<file path="config.mk">
export PLATFORM = asap7
export DESIGN_NAME = lap_ctrl
export DESIGN_NICKNAME = d
export VERILOG_FILES = /design/src/rtl/stopwatch_pkg.sv /design/src/rtl/lap_mem.sv /design/src/rtl/lap_ctrl.sv
export SDC_FILE = /design/constraint.sdc
export NUM_CORES = 1
export LEC_CHECK = 0
export BUFFER_PORTS_ARGS = -buffer_cell BUFx2_ASAP7_75t_R
export CORE_MARGIN = 0.5
export CORE_UTILIZATION = 40
export CORNER = WC
export DETAILED_ROUTE_END_ITERATION = 8
export PLACE_DENSITY = 0.68
export REMOVE_ABC_BUFFERS = 1
export SLEW_MARGIN = 20
export SYNTH_ARGS = -nofsm -noshare
export SYNTH_HDL_FRONTEND = slang
export SYNTH_SLANG_ARGS = --single-unit
</file>
<file path="constraint.sdc">
# times in ps, capacitances in fF
create_clock -name clk -period 965 [get_ports clk]
set_input_delay 193 -clock clk [delete_from_list [all_inputs] [get_ports clk]]
set_output_delay 193 -clock clk [all_outputs]
set_load 2 [all_outputs]
</file>
<file path="src/rtl/stopwatch_pkg.sv">
`default_nettype none
// +--------------------------------------------------------------------------+
// | Module     : stopwatch_pkg                                               |
// | Description: Shared types and constants for the stopwatch datapath:      |
// |              packed BCD time word, lap controller state encoding and     |
// |              the tick rate of the timebase.                              |
// | Revision   : 1.0 - initial release                                       |
// +--------------------------------------------------------------------------+
package stopwatch_pkg;

  // Eight packed BCD digits, most significant first: HH:MM:SS.cc
  typedef struct packed {
    logic [3:0] hour1;
    logic [3:0] hour0;
    logic [3:0] min1;
    logic [3:0] min0;
    logic [3:0] sec1;
    logic [3:0] sec0;
    logic [3:0] cseg1;
    logic [3:0] cseg0;
  } bcd_time_t;

  typedef enum logic [1:0] {
    LIVE   = 2'd0,
    HOLD   = 2'd1,
    RECALL = 2'd2
  } lap_state_e;

  localparam int TICK_HZ = 100;

endpackage
`default_nettype wire

</file>
<file path="src/rtl/lap_mem.sv">
`default_nettype none
// +--------------------------------------------------------------------------+
// | Module     : lap_mem                                                     |
// | Description: DEPTH x 32 lap register file, one synchronous write port    |
// |              and one combinational read port. Storage is not reset.      |
// | Ports      : clk      - system clock                                     |
// |              we_i     - write enable                                     |
// |              waddr_i  - write address                                    |
// |              wdata_i  - write data (packed BCD time)                     |
// |              raddr_i  - read address                                     |
// |              rdata_o  - read data, combinational                         |
// | Revision   : 1.0 - initial release                                       |
// +--------------------------------------------------------------------------+
module lap_mem
  import stopwatch_pkg::*;
#(
  parameter int DEPTH = 8,
  localparam int AW   = $clog2(DEPTH)
) (
  input  logic          clk,
  input  logic          we_i,
  input  logic [AW-1:0] waddr_i,
  input  logic [31:0]   wdata_i,
  input  logic [AW-1:0] raddr_i,
  output logic [31:0]   rdata_o
);

  bcd_time_t mem_q [DEPTH];

  always_ff @(posedge clk) begin
    if (we_i) begin
      mem_q[waddr_i] <= wdata_i;
    end
  end

  assign rdata_o = mem_q[raddr_i];

endmodule
`default_nettype wire

</file>
<file path="src/rtl/lap_ctrl.sv">
`default_nettype none
// +--------------------------------------------------------------------------+
// | Module     : lap_ctrl                                                    |
// | Description: Lap/split controller. Captures lap times into a circular    |
// |              store, freezes the display for HOLD_TICKS ticks after each  |
// |              capture, and lets the user browse stored laps newest-first  |
// |              while the watch is stopped.                                 |
// | Ports      : clk       - system clock                                    |
// |              rst       - asynchronous reset, active low                  |
// |              tick_i    - 100 Hz enable pulse                             |
// |              run_i     - stopwatch running                               |
// |              lap_i     - lap request pulse                               |
// |              recall_i  - browse request pulse                            |
// |              clear_i   - clear lap memory pulse                          |
// |              time_i    - live BCD time                                   |
// |              time_o    - BCD time to display                             |
// |              lap_num_o - shown lap number, 0 for live time               |
// |              count_o   - number of stored laps (saturating)              |
// |              frozen_o  - display frozen (HOLD or RECALL)                 |
// |              full_o    - store holds DEPTH laps                          |
// | Revision   : 1.0 - initial release                                       |
// +--------------------------------------------------------------------------+
module lap_ctrl
  import stopwatch_pkg::*;
#(
  parameter int DEPTH      = 8,
  parameter int HOLD_TICKS = 200,
  localparam int CW        = $clog2(DEPTH + 1),
  localparam int AW        = $clog2(DEPTH),
  localparam int HW        = $clog2(HOLD_TICKS + 1)
) (
  input  logic          clk,
  input  logic          rst,
  input  logic          tick_i,
  input  logic          run_i,
  input  logic          lap_i,
  input  logic          recall_i,
  input  logic          clear_i,
  input  logic [31:0]   time_i,
  output logic [31:0]   time_o,
  output logic [CW-1:0] lap_num_o,
  output logic [CW-1:0] count_o,
  output logic          frozen_o,
  output logic          full_o
);

  lap_state_e    state_q,   state_d;
  logic [AW-1:0] wr_ptr_q,  wr_ptr_d;
  logic [AW-1:0] rd_ofs_q,  rd_ofs_d;
  logic [CW-1:0] count_q,   count_d;
  logic [HW-1:0] hold_q,    hold_d;
  bcd_time_t     time_q,    time_d;
  logic [CW-1:0] lap_num_q, lap_num_d;
  logic          frozen_q,  frozen_d;
  logic          full_q,    full_d;

  logic          mem_we;
  logic [AW-1:0] rd_ofs_nxt;
  logic [AW-1:0] rd_addr;
  logic [31:0]   rd_data;

  // Offset the read port points at for the entry shown next cycle:
  // entering RECALL shows the newest entry, each further recall steps back.
  assign rd_ofs_nxt = (state_q == RECALL) ? rd_ofs_q + AW'(1) : '0;
  assign rd_addr    = wr_ptr_q - AW'(1) - rd_ofs_nxt;

  lap_mem #(
    .DEPTH(DEPTH)
  ) u_mem (
    .clk     (clk),
    .we_i    (mem_we),
    .waddr_i (wr_ptr_q),
    .wdata_i (time_i),
    .raddr_i (rd_addr),
    .rdata_o (rd_data)
  );

  always_comb begin
    state_d   = state_q;
    wr_ptr_d  = wr_ptr_q;
    rd_ofs_d  = rd_ofs_q;
    count_d   = count_q;
    hold_d    = hold_q;
    time_d    = time_q;
    lap_num_d = lap_num_q;
    frozen_d  = frozen_q;
    mem_we    = 1'b0;

    // Priority chain: clear > lap > recall > hold expiry; losers are dropped.
    if (clear_i && !run_i) begin
      state_d  = LIVE;
      wr_ptr_d = '0;
      rd_ofs_d = '0;
      count_d  = '0;
      hold_d   = '0;
    end else if (lap_i && run_i && (state_q != RECALL)) begin
      mem_we    = 1'b1;
      wr_ptr_d  = wr_ptr_q + AW'(1);
      count_d   = (count_q == CW'(DEPTH)) ? count_q : count_q + CW'(1);
      time_d    = time_i;
      lap_num_d = count_d;
      frozen_d  = 1'b1;
      hold_d    = HW'(HOLD_TICKS);
      state_d   = HOLD;
    end else if (recall_i && !run_i && (count_q != '0) && (state_q != RECALL)) begin
      state_d   = RECALL;
      rd_ofs_d  = '0;
      hold_d    = '0;
      time_d    = rd_data;
      lap_num_d = count_q;
      frozen_d  = 1'b1;
    end else if (state_q == RECALL) begin
      if (run_i) begin
        state_d = LIVE;
      end else if (recall_i) begin
        if (CW'(rd_ofs_q) + CW'(1) == count_q) begin
          state_d = LIVE;
        end else begin
          rd_ofs_d  = rd_ofs_nxt;
          time_d    = rd_data;
          lap_num_d = count_q - CW'(rd_ofs_nxt);
        end
      end
    end else if ((state_q == HOLD) && tick_i) begin
      hold_d = hold_q - HW'(1);
      if (hold_q == HW'(1)) begin
        state_d = LIVE;
      end
    end

    // Live display tracks the counter with one cycle of lag.
    if (state_d == LIVE) begin
      time_d    = time_i;
      lap_num_d = '0;
      frozen_d  = 1'b0;
      rd_ofs_d  = '0;
    end

    full_d = (count_d == CW'(DEPTH));
  end

  always_ff @(posedge clk or negedge rst) begin
    if (!rst) begin
      state_q   <= LIVE;
      wr_ptr_q  <= '0;
      rd_ofs_q  <= '0;
      count_q   <= '0;
      hold_q    <= '0;
      time_q    <= '0;
      lap_num_q <= '0;
      frozen_q  <= 1'b0;
      full_q    <= 1'b0;
    end else begin
      state_q   <= state_d;
      wr_ptr_q  <= wr_ptr_d;
      rd_ofs_q  <= rd_ofs_d;
      count_q   <= count_d;
      hold_q    <= hold_d;
      time_q    <= time_d;
      lap_num_q <= lap_num_d;
      frozen_q  <= frozen_d;
      full_q    <= full_d;
    end
  end

  assign time_o    = time_q;
  assign lap_num_o = lap_num_q;
  assign count_o   = count_q;
  assign frozen_o  = frozen_q;
  assign full_o    = full_q;

endmodule
`default_nettype wire

</file>
Word-level counts from Yosys, hierarchy flattened
Memories as Yosys holds them, arrays and structs flattened.
Index checks and enable logic that the tools add are counted.
Cells by class
  mux-type cells: 52
  add/sub/neg operators: 8
  reduce and logical (&&, ||, !) cells: 21
  equality and inequality tests: 14
Operators with widths (count)
  two-way mux 32 bit: 8
  two-way mux 4 bit: 11
  two-way mux 8 bit: 5
  two-way mux 3 bit: 11
  nonzero test 4 bit: 6
  two-way mux 2 bit: 9
  inequality test 4 x 1 -> 1 bit (second input constant): 3
  AND reduction 5 bit: 2
  equality test 4 bit (second input constant): 2
  equality test 8 x 1 -> 1 bit (second input constant): 1
  two-way mux 1 bit: 8
  inequality test 4 x 3 -> 1 bit (second input constant): 2
  subtractor 8 x 1 -> 8 bit (second input constant): 1
  logical AND 1 bit: 7
  adder 3 x 1 -> 3 bit (second input constant): 2
  adder 3 x 1 -> 4 bit (second input constant): 1
  adder 4 x 1 -> 4 bit (second input constant): 1
  equality test 4 bit: 1
  AND reduction 2 bit: 2
  subtractor 4 x 3 -> 4 bit: 1
  inequality test 3 x 2 -> 1 bit (second input constant): 1
  nonzero test 3 bit: 1
  subtractor 3 x 1 -> 3 bit (second input constant): 1
  subtractor 3 bit: 1
  other kinds (7): 7
Storage, ports and cells
  memory bits (writable): 256
  memories kept: 1
  word-level logic and storage cells: 112
  bits in registers: 58
  bits of input ports: 39
Memories
  u_mem.mem_q: words 8, bits a word 32, read ports 1, clocked after Yosys merged registers in 0, wr ports 1, line lap_mem.sv:28  | bcd_time_t mem_q [DEPTH];

Logic depth before layout (Yosys ltp)
Gate-level depths: netlist of the first run.
  word-level depth: 12
  depth in mapped cells: 13
  gate-level depth less buffers: 9

By module
From an unflattened synthesis of the first run, not the netlist that was laid out.
Second synthesis, totals
  cells, all modules: 1716
  area total of the unflattened synthesis: 219.837 um2
By module, submodules not included
  lap_mem: times used 1, area an instance 165.410 um2, cells an instance 1299, seq. area each 74.650 um2
  lap_ctrl: times used 1, area an instance 54.427 um2, cells an instance 417, seq. area each 21.987 um2

Worst setup path before layout of the first run
OpenSTA, ideal clock, no wires.
  path kind: reg-to-reg
  start point: reg state_q[1]
  end point: reg time_q, in the netlist time_o[4]
  arrival time: 718.4 ps
  stages on the path, launching flop included: 12
  path slack: 212.6 ps
  clock period less this slack: 752.4 ps
  cells stage by stage: DFFASRHQNx1 > INVx1 > AND3x1 > NOR2x1 > FAx1 > INVx1 > BUFx2 > BUFx2 > OR3x1 > OA211x2 > AOI211x1 > OA22x2
On the way
  word-level cells in the longest chain between the ends: 12
  elaborated cells between the ends (all ways): 33
  classes of those cells: add/sub: 1; eq/ne: 6; mux: 18; reduce/logical: 7; memory: 1
RTL lines
  from (decl): line lap_ctrl.sv:47  | lap_state_e state_q, state_d;
  from (signal assigned): line lap_ctrl.sv:154  | state_q <= state_d;
  equality test 2 bit: line lap_ctrl.sv:64, lap_ctrl.sv:112
  two-way mux 3 bit: line lap_ctrl.sv:64  | assign rd_ofs_nxt = (state_q == RECALL) ? rd_ofs_q + AW'(1) : '0;
  subtractor 3 bit: line lap_ctrl.sv:65  | assign rd_addr = wr_ptr_q - AW'(1) - rd_ofs_nxt;
  memory read (8 x 32 bit)
  two-way mux 32 bit: line lap_ctrl.sv:116  | if (CW'(rd_ofs_q) + CW'(1) == count_q) begin
  two-way mux 32 bit: line lap_ctrl.sv:115  | end else if (recall_i) begin
  two-way mux 32 bit: line lap_ctrl.sv:113  | if (run_i) begin
  two-way mux 32 bit: line lap_ctrl.sv:112  | end else if (state_q == RECALL) begin
  two-way mux 32 bit: line lap_ctrl.sv:105  | end else if (recall_i && !run_i && (count_q != '0) && (state_q != RECALL)) begin
  two-way mux 32 bit: line lap_ctrl.sv:96  | end else if (lap_i && run_i && (state_q != RECALL)) begin
  two-way mux 32 bit: line lap_ctrl.sv:90  | if (clear_i && !run_i) begin
  two-way mux 32 bit: line lap_ctrl.sv:132  | if (state_d == LIVE) begin
  to (signal assigned): line lap_ctrl.sv:159  | time_q <= time_d;
  to (decl): line lap_ctrl.sv:52  | bcd_time_t time_q, time_d;
Parallel ways exist; a longest one is shown, timed or not. The select of a mux whose other input is x is not followed.
A chain may end at the register's enable or synchronous reset.

Final worst setup path of the first run
  start point: reg state_q[1]
  end point: reg time_q, in the netlist time_o[19]
The elaborated chain is that of the path after synthesis.

==> results of run 1 <==
routing by layer:
metal / part of all wire / vias up / wire [um] / GRT usage
M1: - / 5761 / - / -
M2: 0.40 / 8502 / 1980 / 0.242
M3: 0.47 / 1000 / 2320 / 0.190
M4: 0.11 / 89 / 550 / 0.0198
M5: 0.017 / 0 / 85 / 0.0124
M6: 0 / 0 / 0 / 0
M7: 0 / - / 0 / 0
sequential cells by signal, summed over array words and instances (netlist names):
register	cells
lap_num_o	4
state_q	2
wr_ptr_q	3
time_o	32
full_o	1
u_mem.mem_q	256
count_o	4
rd_ofs_q	3
frozen_o	1
hold_q	8
cell usage after synthesis, types with 8 or more instances:
library cell,count
AO21x1_ASAP7_75t_R,299
NOR2x1_ASAP7_75t_R,270
DFFHQNx1_ASAP7_75t_R,256
AND3x1_ASAP7_75t_R,238
BUFx2_ASAP7_75t_R,166
OR3x1_ASAP7_75t_R,72
INVx1_ASAP7_75t_R,60
DFFASRHQNx1_ASAP7_75t_R,58
OA211x2_ASAP7_75t_R,38
OA21x2_ASAP7_75t_R,38
AOI211x1_ASAP7_75t_R,35
OA22x2_ASAP7_75t_R,33
OR4x1_ASAP7_75t_R,32
AND2x2_ASAP7_75t_R,15
XNOR2x2_ASAP7_75t_R,14
BUFx3_ASAP7_75t_R,12
BUFx6f_ASAP7_75t_R,8
NAND2x1_ASAP7_75t_R,8
critical path: stages, from the launching register on:
cell	delay (ps)
DFFASRHQNx1_ASAP7_75t_R	122
INVx1_ASAP7_75t_R	64
AND3x1_ASAP7_75t_R	79
NOR2x1_ASAP7_75t_R	37
FAx1_ASAP7_75t_R	148
INVx4_ASAP7_75t_R	74
BUFx3_ASAP7_75t_R	85
OR3x1_ASAP7_75t_R	57
OA211x2_ASAP7_75t_R	55
AOI211x1_ASAP7_75t_R	23
OA22x2_ASAP7_75t_R	40
kinds of logic (layout without fill, tap and decap cells):
group | Yosys count | in the layout | share of synthesized area
and+or+nand+nor | 648 | 648 | 0.259
AOI/OAI and AO/OA | 456 | 456 | 0.213
DFF | 314 | 314 | 0.434
buffers and inverters | 253 | 219 | 0.0791
xor gates and xnor gates | 16 | 16 | 0.0115
adders and majority gates | 4 | 4 | 0.00334
other | 1 | 58 | 0.000197
layout make-up:
cell class / count / area [um2]
Clock buffer: 33 / 8.49
Clock inverter: 2 / 0.452
Fill cell: 2545 / 318
Inverter: 63 / 2.84
Multi-Input combinational cell: 1124 / 108
Sequential cell: 314 / 96.6
Tap cell: 174 / 5.07
Tie cell: 58 / 2.54
Timing Repair Buffer: 121 / 9.67
power groups by stage:
stage | Sequential [mW] | Clock, mW | Combinational [mW]
after floorplan | 0.592 | 0 | 0.440
after global placement | 0.600 | 0 | 0.499
after detailed placement | 0.601 | 0 | 0.502
after CTS | 0.592 | 0.255 | 0.505
after global routing | 0.599 | 0.263 | 0.533
final | 0.592 | 0.253 | 0.509
how the worst max path moves through the flow:
stage	startpoint	end	slack [ps]	cells past startpoint
after global placement	state_q[1]	time_o[19]	175	10
after global routing	state_q[1]	time_o[15]	109	10
after floorplan	rd_ofs_q[0]	time_o[20]	-2021	9
after CTS	state_q[1]	time_o[3]	148	10
after detailed placement	state_q[1]	time_o[1]	157	10
final	state_q[1]	time_o[19]	135	10
stage by stage:
| step | setup TNS [ps] | setup slack, ps |
|---|---|---|
| final | 0 | 135 |
| after floorplan | -64237 | -2021 |
| after CTS | 0 | 148 |
| after global placement | 0 | 175 |
| after detailed placement | 0 | 157 |
| after global routing | 0 | 109 |
layout by cell type, fill, tap and decap left out, types with 3 or more instances in the layout:
cell / n
OR3x1_ASAP7_75t_R: 72
OAI21x1_ASAP7_75t_R: 3
OA21x2_ASAP7_75t_R: 38
DFFASRHQNx1_ASAP7_75t_R: 58
AND2x2_ASAP7_75t_R: 15
BUFx5_ASAP7_75t_R: 3
AO32x1_ASAP7_75t_R: 3
INVx1_ASAP7_75t_R: 59
NAND2x1_ASAP7_75t_R: 8
XNOR2x2_ASAP7_75t_R: 14
INVx2_ASAP7_75t_R: 3
AND5x1_ASAP7_75t_R: 3
OR4x1_ASAP7_75t_R: 32
BUFx16f_ASAP7_75t_R: 17
DFFHQNx1_ASAP7_75t_R: 256
OA22x2_ASAP7_75t_R: 33
BUFx2_ASAP7_75t_R: 101
TIEHIx1_ASAP7_75t_R: 58
AO21x1_ASAP7_75t_R: 299
AOI211x1_ASAP7_75t_R: 35
BUFx24_ASAP7_75t_R: 3
AND3x1_ASAP7_75t_R: 238
AND4x1_ASAP7_75t_R: 6
OA211x2_ASAP7_75t_R: 38
FAx1_ASAP7_75t_R: 3
BUFx8_ASAP7_75t_R: 5
NOR2x1_ASAP7_75t_R: 270
BUFx3_ASAP7_75t_R: 14
BUFx4f_ASAP7_75t_R: 5
BUFx6f_ASAP7_75t_R: 4
==> results.md, run 1 <==
CTS:
- The post-cts resize count is 0.
- The tree is rooted in a BUFx8_ASAP7_75t_R.
- TritonCTS built the clock tree.
- The number of buffers added by the clock tree synthesis step is 20.
- The clock sink count is 314.
- In this run the number of H-tree levels came out at 1.
- The clock latency of the later-clocked register in the worst-skew pair is 133 ps.
- After clock tree synthesis, the clock-pin slew on the worst setup and hold paths is ~23 ps.
- The number of setup buffers added after CTS is 0.
- In this run, post-CTS hold repair placed 0 buffers.
- The clock passes through at most 3 buffers.

Power:
- Dividing total power by cell area gives a power density of 5790 nW/um2.
- Of the total power, combinational logic draws 0.376.
- For this design the static power due to leakage is 2530 nW.
- In this run the power spent charging and discharging nets is 0.421 mW.
- Of the total power, registers draw 0.437.
- Cell internal power was estimated by the tool at approximately 0.93 mW.
- Of the total power, the share spent switching nets is 0.311.
- Summing internal, switching and leakage power gives 1.35 mW.
- The proportion of power drawn by the clock network is 0.187.
- The worst-case IR drop observed on VDD is 1630 uV.

Synth:
- The total number of yosys warnings is 1.
- The register area share after synthesis is 0.434.
- For this run, the leading register cell type out of synthesis is DFFHQNx1_ASAP7_75t_R.
- The cell type contributing the most total cell area after synthesis is DFFHQNx1_ASAP7_75t_R.
- Of the post-synthesis cell area, the dominant cell type holds 0.336.
- In this run, synthesis produced a sequential element count of 314.
- After synthesis, the share of flip-flops with an asynchronous set or reset is 0.185.
- The synthesized netlist cell count is 1692.
- The netlist uses 38 different library cells.
- In the post-synthesis netlist, the biggest area contributors are DFFHQNx1_ASAP7_75t_R, AO21x1_ASAP7_75t_R, NOR2x1_ASAP7_75t_R.
- The mean instance size in the synthesized netlist is 0.131 um2.
- The cell area after synthesis is 222 um2.

Timing:
- Final hold analysis gives a worst-case slack of 83.9 ps.
- Setup repair after global routing left no endpoint under its margin.
- The final number of setup-violating endpoints is 0.
- The number of pins with negative max-slew slack in the final report is 0.
- The count of final hold-check violations is 0.
- The worst slew margin relative to its limit is 0.218.
- The transition at the pin with the smallest max-transition slack is 250 ps.
- On the final layout, the worst clock skew is 14.6 ps.
- The highest achievable clock rate is 1.21 GHz.
- The portion of the clock cycle consumed by the worst path in the final layout is 0.860.
- The time the worst path needs with I/O delays and setup is 830 ps.

Die:
- Row generation in the floorplan step produced 87 rows.
- The die outline width is between 20 and 25 um.
- The floorplan die area is roughly 600 um2.
- The core area is about 550 um2.
- 81 I/O pins were placed.
- The effective utilization at floorplan is 0.403.
- The overall die height is 24.6 um.

Placed design:
- Once placement finished, the instance area stood at 224 um2.
- The final weighted congestion in routability-driven placement is 0.551.
- Port buffering added 80 buffers.
- In this run, placement finished with an instance count of roughly 1800.
- The sum of net half-perimeters after detailed placement is 2810 um.

Run status:
- The run finished with clean final reports.

Routing:
- The detail route stage leaves a number of antenna-violating nets equal to 0.
- Across all layers, the routed design uses 15400 vias.
- The wire length after detailed routing is 4940 um.
- The count of routing violations after the opening detailed-route iteration is 387.
- For this run, design rule violations remaining after detail routing come to 0.
- After detailed routing, the average wire length per cell comes to 2.62 um.
- The ratio of routed vias to standard cells is 8.13.
- Before antenna repair, the detailed router went through 4 iterations.

Critical path:
- The worst register-to-register path has a depth of 10.
- The worst setup path is captured at a register.
- The internal reg-to-reg setup slack is 135 ps.
- The critical setup path kind is reg2reg.
- The arrival time of the worst setup path is 924 ps.
- The worst register-to-register path begins at state_q[1].
- The largest driver fanout on the critical path is 30.
- The terminus of the critical flop-to-flop path is time_o[19].
- The type of origin of the critical path is a register.
- Data on the critical path is required at its endpoint by 1060 ps.

GRT:
- For this run the aggregate overflow at the end of global routing stands at 0.
- The pin count of the biggest net entering global routing is 70.
- The via count of the first global-routing pass was 13500.
- The wire length of the first global-routing pass is 7410 um.
- For this run, the total global-route usage over all layers was measured as 0.0954.

Layout:
- Of the cells placed in the final design, the portion with a size suffix greater than 1 is 0.180.
- The final standard cell utilization of the core is 0.424.
- 0 antenna diodes ended up in the layout.
- The final net count is roughly 1700.
- The area growth from synthesis to layout is 5.14%.
- The finished cells cover 234 um2.
- After the flow finishes, the layout carries non-filler instances totaling around 1900.

Min path:
- The destination of the worst hold path is lap_num_o[0].
- The worst hold path begins at lap_num_o[0].
- The type of the most critical hold path is reg2reg.
- Along the worst hold path, the cell count comes to 1.

Run:
- The max-capacitance violation count is 0.
No activity file was read; power rests on OpenSTA's default activity.
==> run 2: changes to the inputs <==
Settings changed: ABC_AREA set to 1.
==> run 2 against run 1 <==
  * Synthesized cell count grew 19%
  * Register-to-register slack gained 64 ps
  * Largest power group is now combinational logic
  * First-iteration DRC count shrank 40%
  * Global-route usage shrank 0.33 points
  * Clock power shrank 3%
  * Area after synthesis grew 14%
  * Sequential power grew 1%
  * Largest cell class unchanged
  * Count of clock-buffer cells in the layout shrank 3
==> results.md, run 2 <==
Synth:
- The count of state elements after synthesis is 314 (unchanged).
- In the synthesized netlist the dominant register cell turns out to be DFFHQNx1_ASAP7_75t_R.
- Among all cell types in the netlist, the one instantiated most often is NOR2x1_ASAP7_75t_R.
- After synthesis, the cell types taking the most area are DFFHQNx1_ASAP7_75t_R, NOR2x1_ASAP7_75t_R, OAI21x1_ASAP7_75t_R.
- The cell type contributing the most total cell area after synthesis is DFFHQNx1_ASAP7_75t_R.
- The portion of synthesized cell area occupied by the leading cell type is 0.295 (-0.0407).
- The mean instance size in the synthesized netlist came to 0.126 um2 (-4.4%).
- The cell area after synthesis came to 253 um2 (+14%).
- The register area share after synthesis is 0.382 (-0.0527).
- The synthesized netlist cell count is 2015 (+19%).
- The total number of yosys warnings came to 1 (unchanged).
- The commonest cells after synthesis are NOR2x1_ASAP7_75t_R, AO21x1_ASAP7_75t_R, DFFHQNx1_ASAP7_75t_R.
- The fraction of registers with async set or reset after synthesis came to 0.185 (unchanged).
- The number of different library cells in the post-synthesis netlist came to 32 (-16%).

Timing:
- The portion of the clock cycle consumed by the worst path in the final layout is 0.793 (-0.0666).
- The transition at the pin with the smallest max-transition slack is 251 ps (+0.277 ps).
- The time the worst path needs with I/O delays and setup is 765 ps (-64.3 ps).
- The number of pins with negative max-slew slack in the final report is 0 (unchanged).
- The worst setup slack after layout was 200 ps (+64.3 ps).
- The worst clock skew came to 12.1 ps (-2.51 ps).
- The count of final hold-check violations was 0 (unchanged).
- The worst slew margin relative to its limit is 0.217 (-0.000864).
- The final number of setup-violating endpoints was 0 (unchanged).
- The highest achievable clock rate was 1.31 GHz (+8.4%).
- Setup repair after global routing left no endpoint under its margin.

Die:
- The effective utilization at floorplan is 0.401 (-0.00164).
- The floorplan die area came to 684 um2 (+13%).
- The site row count is 93 (+6.9%).
- The top-level I/O count came to 81 (unchanged).
- The die outline width is 26.2 um (+6.4%).
- The overall die height is 26.2 um (+6.4%).
- The core area is 631 um2 (+14%).

CTS:
- The count of H-tree levels built during CTS was 1 (unchanged).
- The clock input transition at the sequential cells of the worst setup and hold paths is 24 ps (about the same).
- TritonCTS built the clock tree.
- The buffers inserted during post-CTS setup optimization is 0 (unchanged).
- The post-cts resize count is 0 (unchanged).
- The maximum root-to-sink buffer count came to 3 (unchanged).
- The number of buffers added by the clock tree synthesis step was 19 (-5.0%).
- The clock sink count was 314 (unchanged).
- The root buffer cell chosen for the clock tree is BUFx8_ASAP7_75t_R.
- The number of hold buffers added after cts is 0 (unchanged).
- The clock latency of the later-clocked register in the worst-skew pair came to 130 ps (-3 ps).

Routing:
- The count of routing violations after the opening detailed-route iteration came to 234 (-40%).
- The number of design rule violations left after detail routing is 0 (unchanged).
- The wire length on M2 was 2200 um (+11%).
- The wire length after detailed routing was 5220 um (+5.6%).
- The routed via count is 16600 (+8.0%).
- The routed wire length on M3 came to 2480 um (+6.7%).
- The ratio of routed vias to standard cells was 7.27 (-11%).
- The M4 wire length is 446 um (-19%).
- The remaining antenna violation count is 0 (unchanged).
- The routed wirelength normalized by instance count is 2.29 um (-13%).
- The detailed-routing iteration count for the pre-antenna-repair pass is 4 (unchanged).

Critical path:
- The type of origin of the critical path is a register.
- The arrival time of the worst setup path came to 855 ps (-69 ps).
- The largest driver fanout on the critical path is 64 (+110%).
- The critical setup path kind is reg2reg.
- The required time of the critical path is 1055 ps (-5 ps).
- The internal reg-to-reg setup slack is 200 ps (+64 ps).
- The logic depth of the worst register-to-register path is 14 (+4).
- In this run the critical register-to-register path is launched from state_q[0].
- The worst register-to-register path ends at time_o[14].
- STA classifies the critical path endpoint as a register.

Layout:
- The final standard cell utilization of the core is 0.423 (-0.000548).
- The flip-flop count of the largest register, all copies and words added was 256 (unchanged).
- The filler cell count is 2992 (+18%).
- The final cell area excluding filler cells is 267 um2 (+14%).
- Leaving out fill and tap cells, the most frequent cells in the layout are NOR2x1_ASAP7_75t_R, AO21x1_ASAP7_75t_R, DFFHQNx1_ASAP7_75t_R.
- The register with the most flip-flops in the final layout is u_mem.mem_q.
- The proportion of layout cells with a drive suffix above 1 came to 0.113 (-0.0668).
- The leading cell type in the layout, fill and taps excluded is NOR2x1_ASAP7_75t_R.
- The final instance count without filler cells is 2281 (+21%).
- The final antenna diode count is 0 (unchanged).
- The area growth from synthesis to layout is 5.43%.
- The final net count is 2077 (+19%).

GRT:
- The via count of the first global-routing pass came to 15000 (+12%).
- The total grt overflow was 0 (unchanged).
- The pin count of the biggest net entering global routing came to 79 (+13%).
- The wire length of the first global-routing pass is 8120 um (+9.5%).
- The overall global routing resource usage was 0.0921 (-0.00327).

Placed design:
- The sum of net half-perimeters after detailed placement is 3080 um (+9.6%).
- The number of placed cells counting well taps is 2239 (+21%).
- The final weighted congestion in routability-driven placement is 0.553 (+0.34%).
- The number of port buffers is 80 (unchanged).
- The post-place setup slack is 216 ps (+58.6 ps).
- The post-detailed-placement cell area is 256 um2 (+14%).

Run status:
- The run finished with clean final reports.

Power:
- The highest ir drop seen on vdd is 1920 uV (+18%).
- The leakage component of the power came to 2750 nW (+8.7%).
- The power per cell area is 5500 nW/um2 (-5.0%).
- The post-route total power was 1.47 mW (+8.5%).

Min path:
- The cell count of the worst hold path was 1 (unchanged).
- The type of the most critical hold path is reg2reg.
- The destination of the worst hold path is hold_q[6].
- The startpoint identified for the worst hold timing path is hold_q[6].

Run:
- The max-capacitance violation count is 0 (unchanged).
run 2: worst max path at each step:
stage,slack (ps),end,startpoint
2_1_floorplan,-1521,time_o[10],state_q[0]
3_3_place_gp,219,time_o[7],state_q[0]
3_5_place_dp,216,time_o[10],state_q[0]
4_1_cts,207,time_o[14],state_q[0]
5_1_grt,178,time_o[14],state_q[0]
6_report,200,time_o[14],state_q[0]
run 2: critical path, stage by stage (launching register included):
cell,delay (ps)
DFFASRHQNx1_ASAP7_75t_R,132
INVx2_ASAP7_75t_R,37
NOR2x2_ASAP7_75t_R,35
AND2x2_ASAP7_75t_R,45
INVx1_ASAP7_75t_R,24
FAx1_ASAP7_75t_R,39
XNOR2x2_ASAP7_75t_R,68
INVx1_ASAP7_75t_R,20
NOR3x1_ASAP7_75t_R,29
NOR2x2_ASAP7_75t_R,29
BUFx6f_ASAP7_75t_R,105
OAI21x1_ASAP7_75t_R,52
NAND2x1_ASAP7_75t_R,36
NAND2x1_ASAP7_75t_R,20
AOI21x1_ASAP7_75t_R,20
run 2: area by class of cell:
type | instances | area (um2) | share of cell area
clock buffer | 30 | 7.93 | 0.0297
clock inverter | 4 | 0.642 | 0.00240
inverter | 204 | 9.05 | 0.0339
multi-input combinational | 1320 | 132 | 0.494
sequential | 314 | 96.6 | 0.362
tap | 233 | 6.79 | 0.0255
tie | 58 | 2.54 | 0.00951
timing repair buffer | 118 | 11.3 | 0.0424
run 2: metrics by stage:
stage	setup TNS, ps	hold WS (ps)
after floorplan	-49156	85.2
after global placement	0	89.9
after detailed placement	0	89.3
after CTS	0	90.1
after global routing	0	94.0
final	0	91.8
run 2: power breakdown:
group | leakage, nW | switching, mW | total (mW) | internal [mW]
clock | 177 | 0.109 | 0.246 | 0.137
sequential | 956 | 0.0876 | 0.599 | 0.510
combinational | 1620 | 0.348 | 0.624 | 0.275
total | 2750 | 0.544 | 1.47 | 0.922
run 2: layer usage:
metal / part of all wire / vias up / GRT usage
M4: 0.085 / 70 / 0.0135
M1: - / 6404 / -
M2: 0.42 / 9292 / 0.239
M5: 0.018 / 0 / 0.0109
M6: 0 / 0 / 0
M3: 0.47 / 814 / 0.184
M7: 0 / - / 0
run 2: cells by family (layout without fill, tap and decap cells):
group | after synthesis | count (layout) | synth area share
xor+xnor | 7 | 7 | 0.00449
other cells | 1 | 58 | 0.000173
fa+ha+maj | 3 | 3 | 0.00242
simple gates | 616 | 616 | 0.218
compound gates | 694 | 694 | 0.296
flops | 314 | 314 | 0.382
buf+inv | 380 | 356 | 0.0968
==> run 3: changes to the inputs <==
Clock period 965 ps to 755 ps, I/O delays scaled along.
==> run 3 against run 2 <==
  * Count of clock-buffer cells in the layout up 2
  * Sequential share of layout area about the same
  * Global-route usage up 0.063 points
  * Clock skew up 0.50 ps
  * Cell count up 0.31%
  * Wire length up 0.19%
  * First-iteration DRC count down 1.3%
  * Power up 28%
  * Clock power up 32%
==> results.md, run 3 (synthesized netlist as in run 2, its figures left out) <==
Run status:
- The flow ran to the end, and the final reports show no timing, DRC or antenna violations.

GRT:
- The pin count of the biggest net entering global routing was 65 (-18%).
- The via count of the first global-routing pass was 15100 (+0.13%).
- The overall global routing resource usage is 0.0927 (+0.000631).
- The wire length of the first global-routing pass is 8120 um (about the same).
- The total grt overflow is 0 (unchanged).

CTS:
- The tree is rooted in a BUFx8_ASAP7_75t_R.
- The clock input transition at the sequential cells of the worst setup and hold paths is 23 ps (about the same).
- The clock latency of the later-clocked register in the worst-skew pair is 130 ps (about the same).
- The post-cts resize count is 0 (unchanged).
- The number of hold buffers added after cts is 0 (unchanged).
- The number of buffers added by the clock tree synthesis step was 20 (+1).
- The buffers inserted during post-CTS setup optimization is 0 (unchanged).
- The count of H-tree levels built during CTS is 1 (unchanged).
- The maximum root-to-sink buffer count came to 3 (unchanged).
- TritonCTS built the clock tree.
- The clock sink count came to 314 (unchanged).

Power:
- The post-route total power was 1.88 mW (+28%).
- The leakage component of the power came to 2750 nW (-0.25%).
- The proportion of power drawn by the clock network was 0.173 (+0.006).
- The power per cell area came to 7050 nW/um2 (+28%).
- The portion of total power attributed to combinational logic was 0.421 (-0.004).
- The internal power component came to 1.18 mW (+28%).
- The switching share of power was 0.369 (-0.00154).
- The highest ir drop seen on vdd is 2400 uV (+25%).
- The switching component of the power is 0.693 mW (+28%).
- The part of the total power dissipated in sequential elements is 0.407 (about the same).

Placed design:
- The post-place setup slack came to 78.8 ps (-137 ps).
- The number of port buffers is 80 (unchanged).
- The sum of net half-perimeters after detailed placement came to 3110 um (+1.0%).
- The post-detailed-placement cell area was 257 um2 (+0.49%).
- The final weighted congestion in routability-driven placement is 0.542 (-2.1%).
- The number of placed cells counting well taps is 2252 (+0.58%).

Min path:
- The type of the most critical hold path is in2async.

Run:
- The max-capacitance violation count came to 0 (unchanged).

Layout:
- The final antenna diode count came to 0 (unchanged).
- The multi-input combinational cell area came to 132 um2 (unchanged).
- The final net count is 2085 (+0.39%).
- The final standard cell utilization of the core came to 0.423 (about the same).
- The area growth from synthesis to layout is 5.41% (about the same).
- The area taken by flip-flops and latches is 96.6 um2 (unchanged).
- The library cells used most frequently in the layout, excluding fill and tap cells, are NOR2x1_ASAP7_75t_R, AO21x1_ASAP7_75t_R, DFFHQNx1_ASAP7_75t_R.
- The proportion of layout cells with a drive suffix above 1 was 0.116 (+0.00302).
- The filler cell count is 3048 (+1.9%).
- The final instance count without filler cells is 2288 (+0.31%).
- The most flop-heavy register is u_mem.mem_q.
- The flip-flop count of the largest register, all copies and words added was 256 (unchanged).
- Leaving out fill and tap cells, the most frequent cell in the layout is NOR2x1_ASAP7_75t_R.
- The final cell area excluding filler cells came to 267 um2 (about the same).

Critical path:
- The worst setup path is launched from a register.
- The required time of the critical path came to 844 ps (-211 ps).
- The largest driver fanout on the critical path is 22 (-66%).
- By startpoint and endpoint, the worst setup path is classified as reg2reg.
- The worst setup path is captured at a register.
- The internal reg-to-reg setup slack is 64 ps (-136 ps).
- The arrival time of the worst setup path was 779 ps (-76 ps).

Timing:
- The transition at the pin with the smallest max-transition slack was 251 ps (+0.154 ps).
- The worst hold margin was 63.3 ps (-28.5 ps).
- The worst clock skew is 12.6 ps (+0.498 ps).
- The portion of the clock cycle consumed by the worst path in the final layout came to 0.915 (+0.122).
- The final-layout setup total negative slack was 0 ps (unchanged).
- The number of pins with negative max-slew slack in the final report is 0 (unchanged).
- The time the worst path needs with I/O delays and setup is 691 ps (-74.3 ps).
- Setup repair after global routing left no endpoint under its margin.
- The final number of setup-violating endpoints came to 0 (unchanged).
- The worst setup slack after layout was 64.1 ps (-136 ps).
- The count of final hold-check violations is 0 (unchanged).
- The worst slew margin relative to its limit is 0.216 (-0.000482).
- The highest achievable clock rate was 1.45 GHz (+11%).

Routing:
- The routed via count is 16600 (+0.40%).
- The M4 wire length is 531 um (+19%).
- The wire length after detailed routing is 5230 um (+0.19%).
- The routed wirelength normalized by instance count came to 2.29 um (-0.11%).
- The number of design rule violations left after detail routing is 0 (unchanged).
- The remaining antenna violation count is 0 (unchanged).
- The ratio of routed vias to standard cells is 7.28 (about the same).
- The routed wire length on M3 is 2480 um (+0.12%).
- The wire length on M2 was 2150 um (-2.5%).
- The count of routing violations after the opening detailed-route iteration came to 231 (-1.3%).
- The detailed-routing iteration count for the pre-antenna-repair pass is 4 (unchanged).

Die:
- The die outline width is 26.2 um (unchanged).
- The effective utilization at floorplan is 0.401 (unchanged).
- The core area was 631 um2 (unchanged).
- The site row count is 93 (unchanged).
- The overall die height is 26.2 um (unchanged).
- The top-level I/O count is 81 (unchanged).
- The floorplan die area was 684 um2 (unchanged).
[run 3: cell count changes in the layout (fill, tap and decap cells not counted), sizes merged]
cell / before / now
BUF: 148 / 157
INV: 207 / 205
[run 3: metal layers]
| metal | vias up | share of wire | global-route usage |
|---|---|---|---|
| M1 | 6419 | - | - |
| M2 | 9262 | 0.41 | 0.236 |
| M3 | 890 | 0.47 | 0.185 |
| M4 | 75 | 0.10 | 0.0197 |
| M5 | 0 | 0.014 | 0.0105 |
| M6 | 0 | 0 | 0 |
| M7 | - | 0 | 0 |
[run 3: critical path: stages, from the launching register on]
cell and delay [ps]:
DFFASRHQNx1_ASAP7_75t_R 126, NOR2x2_ASAP7_75t_R 51, AND2x2_ASAP7_75t_R 50, INVx1_ASAP7_75t_R 28, FAx1_ASAP7_75t_R 32, XNOR2x2_ASAP7_75t_R 56
INVx1_ASAP7_75t_R 17, NOR3x1_ASAP7_75t_R 30, NOR2x2_ASAP7_75t_R 33, INVx5_ASAP7_75t_R 56, BUFx6f_ASAP7_75t_R 63, OAI21x1_ASAP7_75t_R 26
NAND2x1_ASAP7_75t_R 26, NAND2x1_ASAP7_75t_R 18, AOI21x1_ASAP7_75t_R 20
[run 3: layout make-up]
class / instances / share of cell area
clock buffer: 32 / 0.0321
timing repair buffer: 125 / 0.0408
inverter: 204 / 0.0339
multi-input combinational: 1320 / 0.495
tap: 233 / 0.0255
tie: 58 / 0.00951
sequential: 314 / 0.362
clock inverter: 2 / 0.00148
[run 3: final timing paths]
kind / depth (start not counted) / to / from
min in group clk: 3 / time_o[8] / time_i[8]
setup / recovery: 14 / time_o[19] / state_q[1]
hold / removal: 1 / hold_q[4] / rst
setup reg to reg: 14 / time_o[19] / state_q[1]
hold reg to reg: 1 / hold_q[6] / hold_q[6]
max in group asynchronous: 2 / rd_ofs_q[0] / rst
[run 3: power groups by stage]
stage                     clock, mW  sequential [mW]  combinational, mW
after floorplan                   0            0.767              0.760
after global placement            0            0.775              0.781
after detailed placement          0            0.777              0.789
after CTS                     0.328            0.765              0.793
after global routing          0.339            0.774              0.836
final                         0.325            0.765              0.791
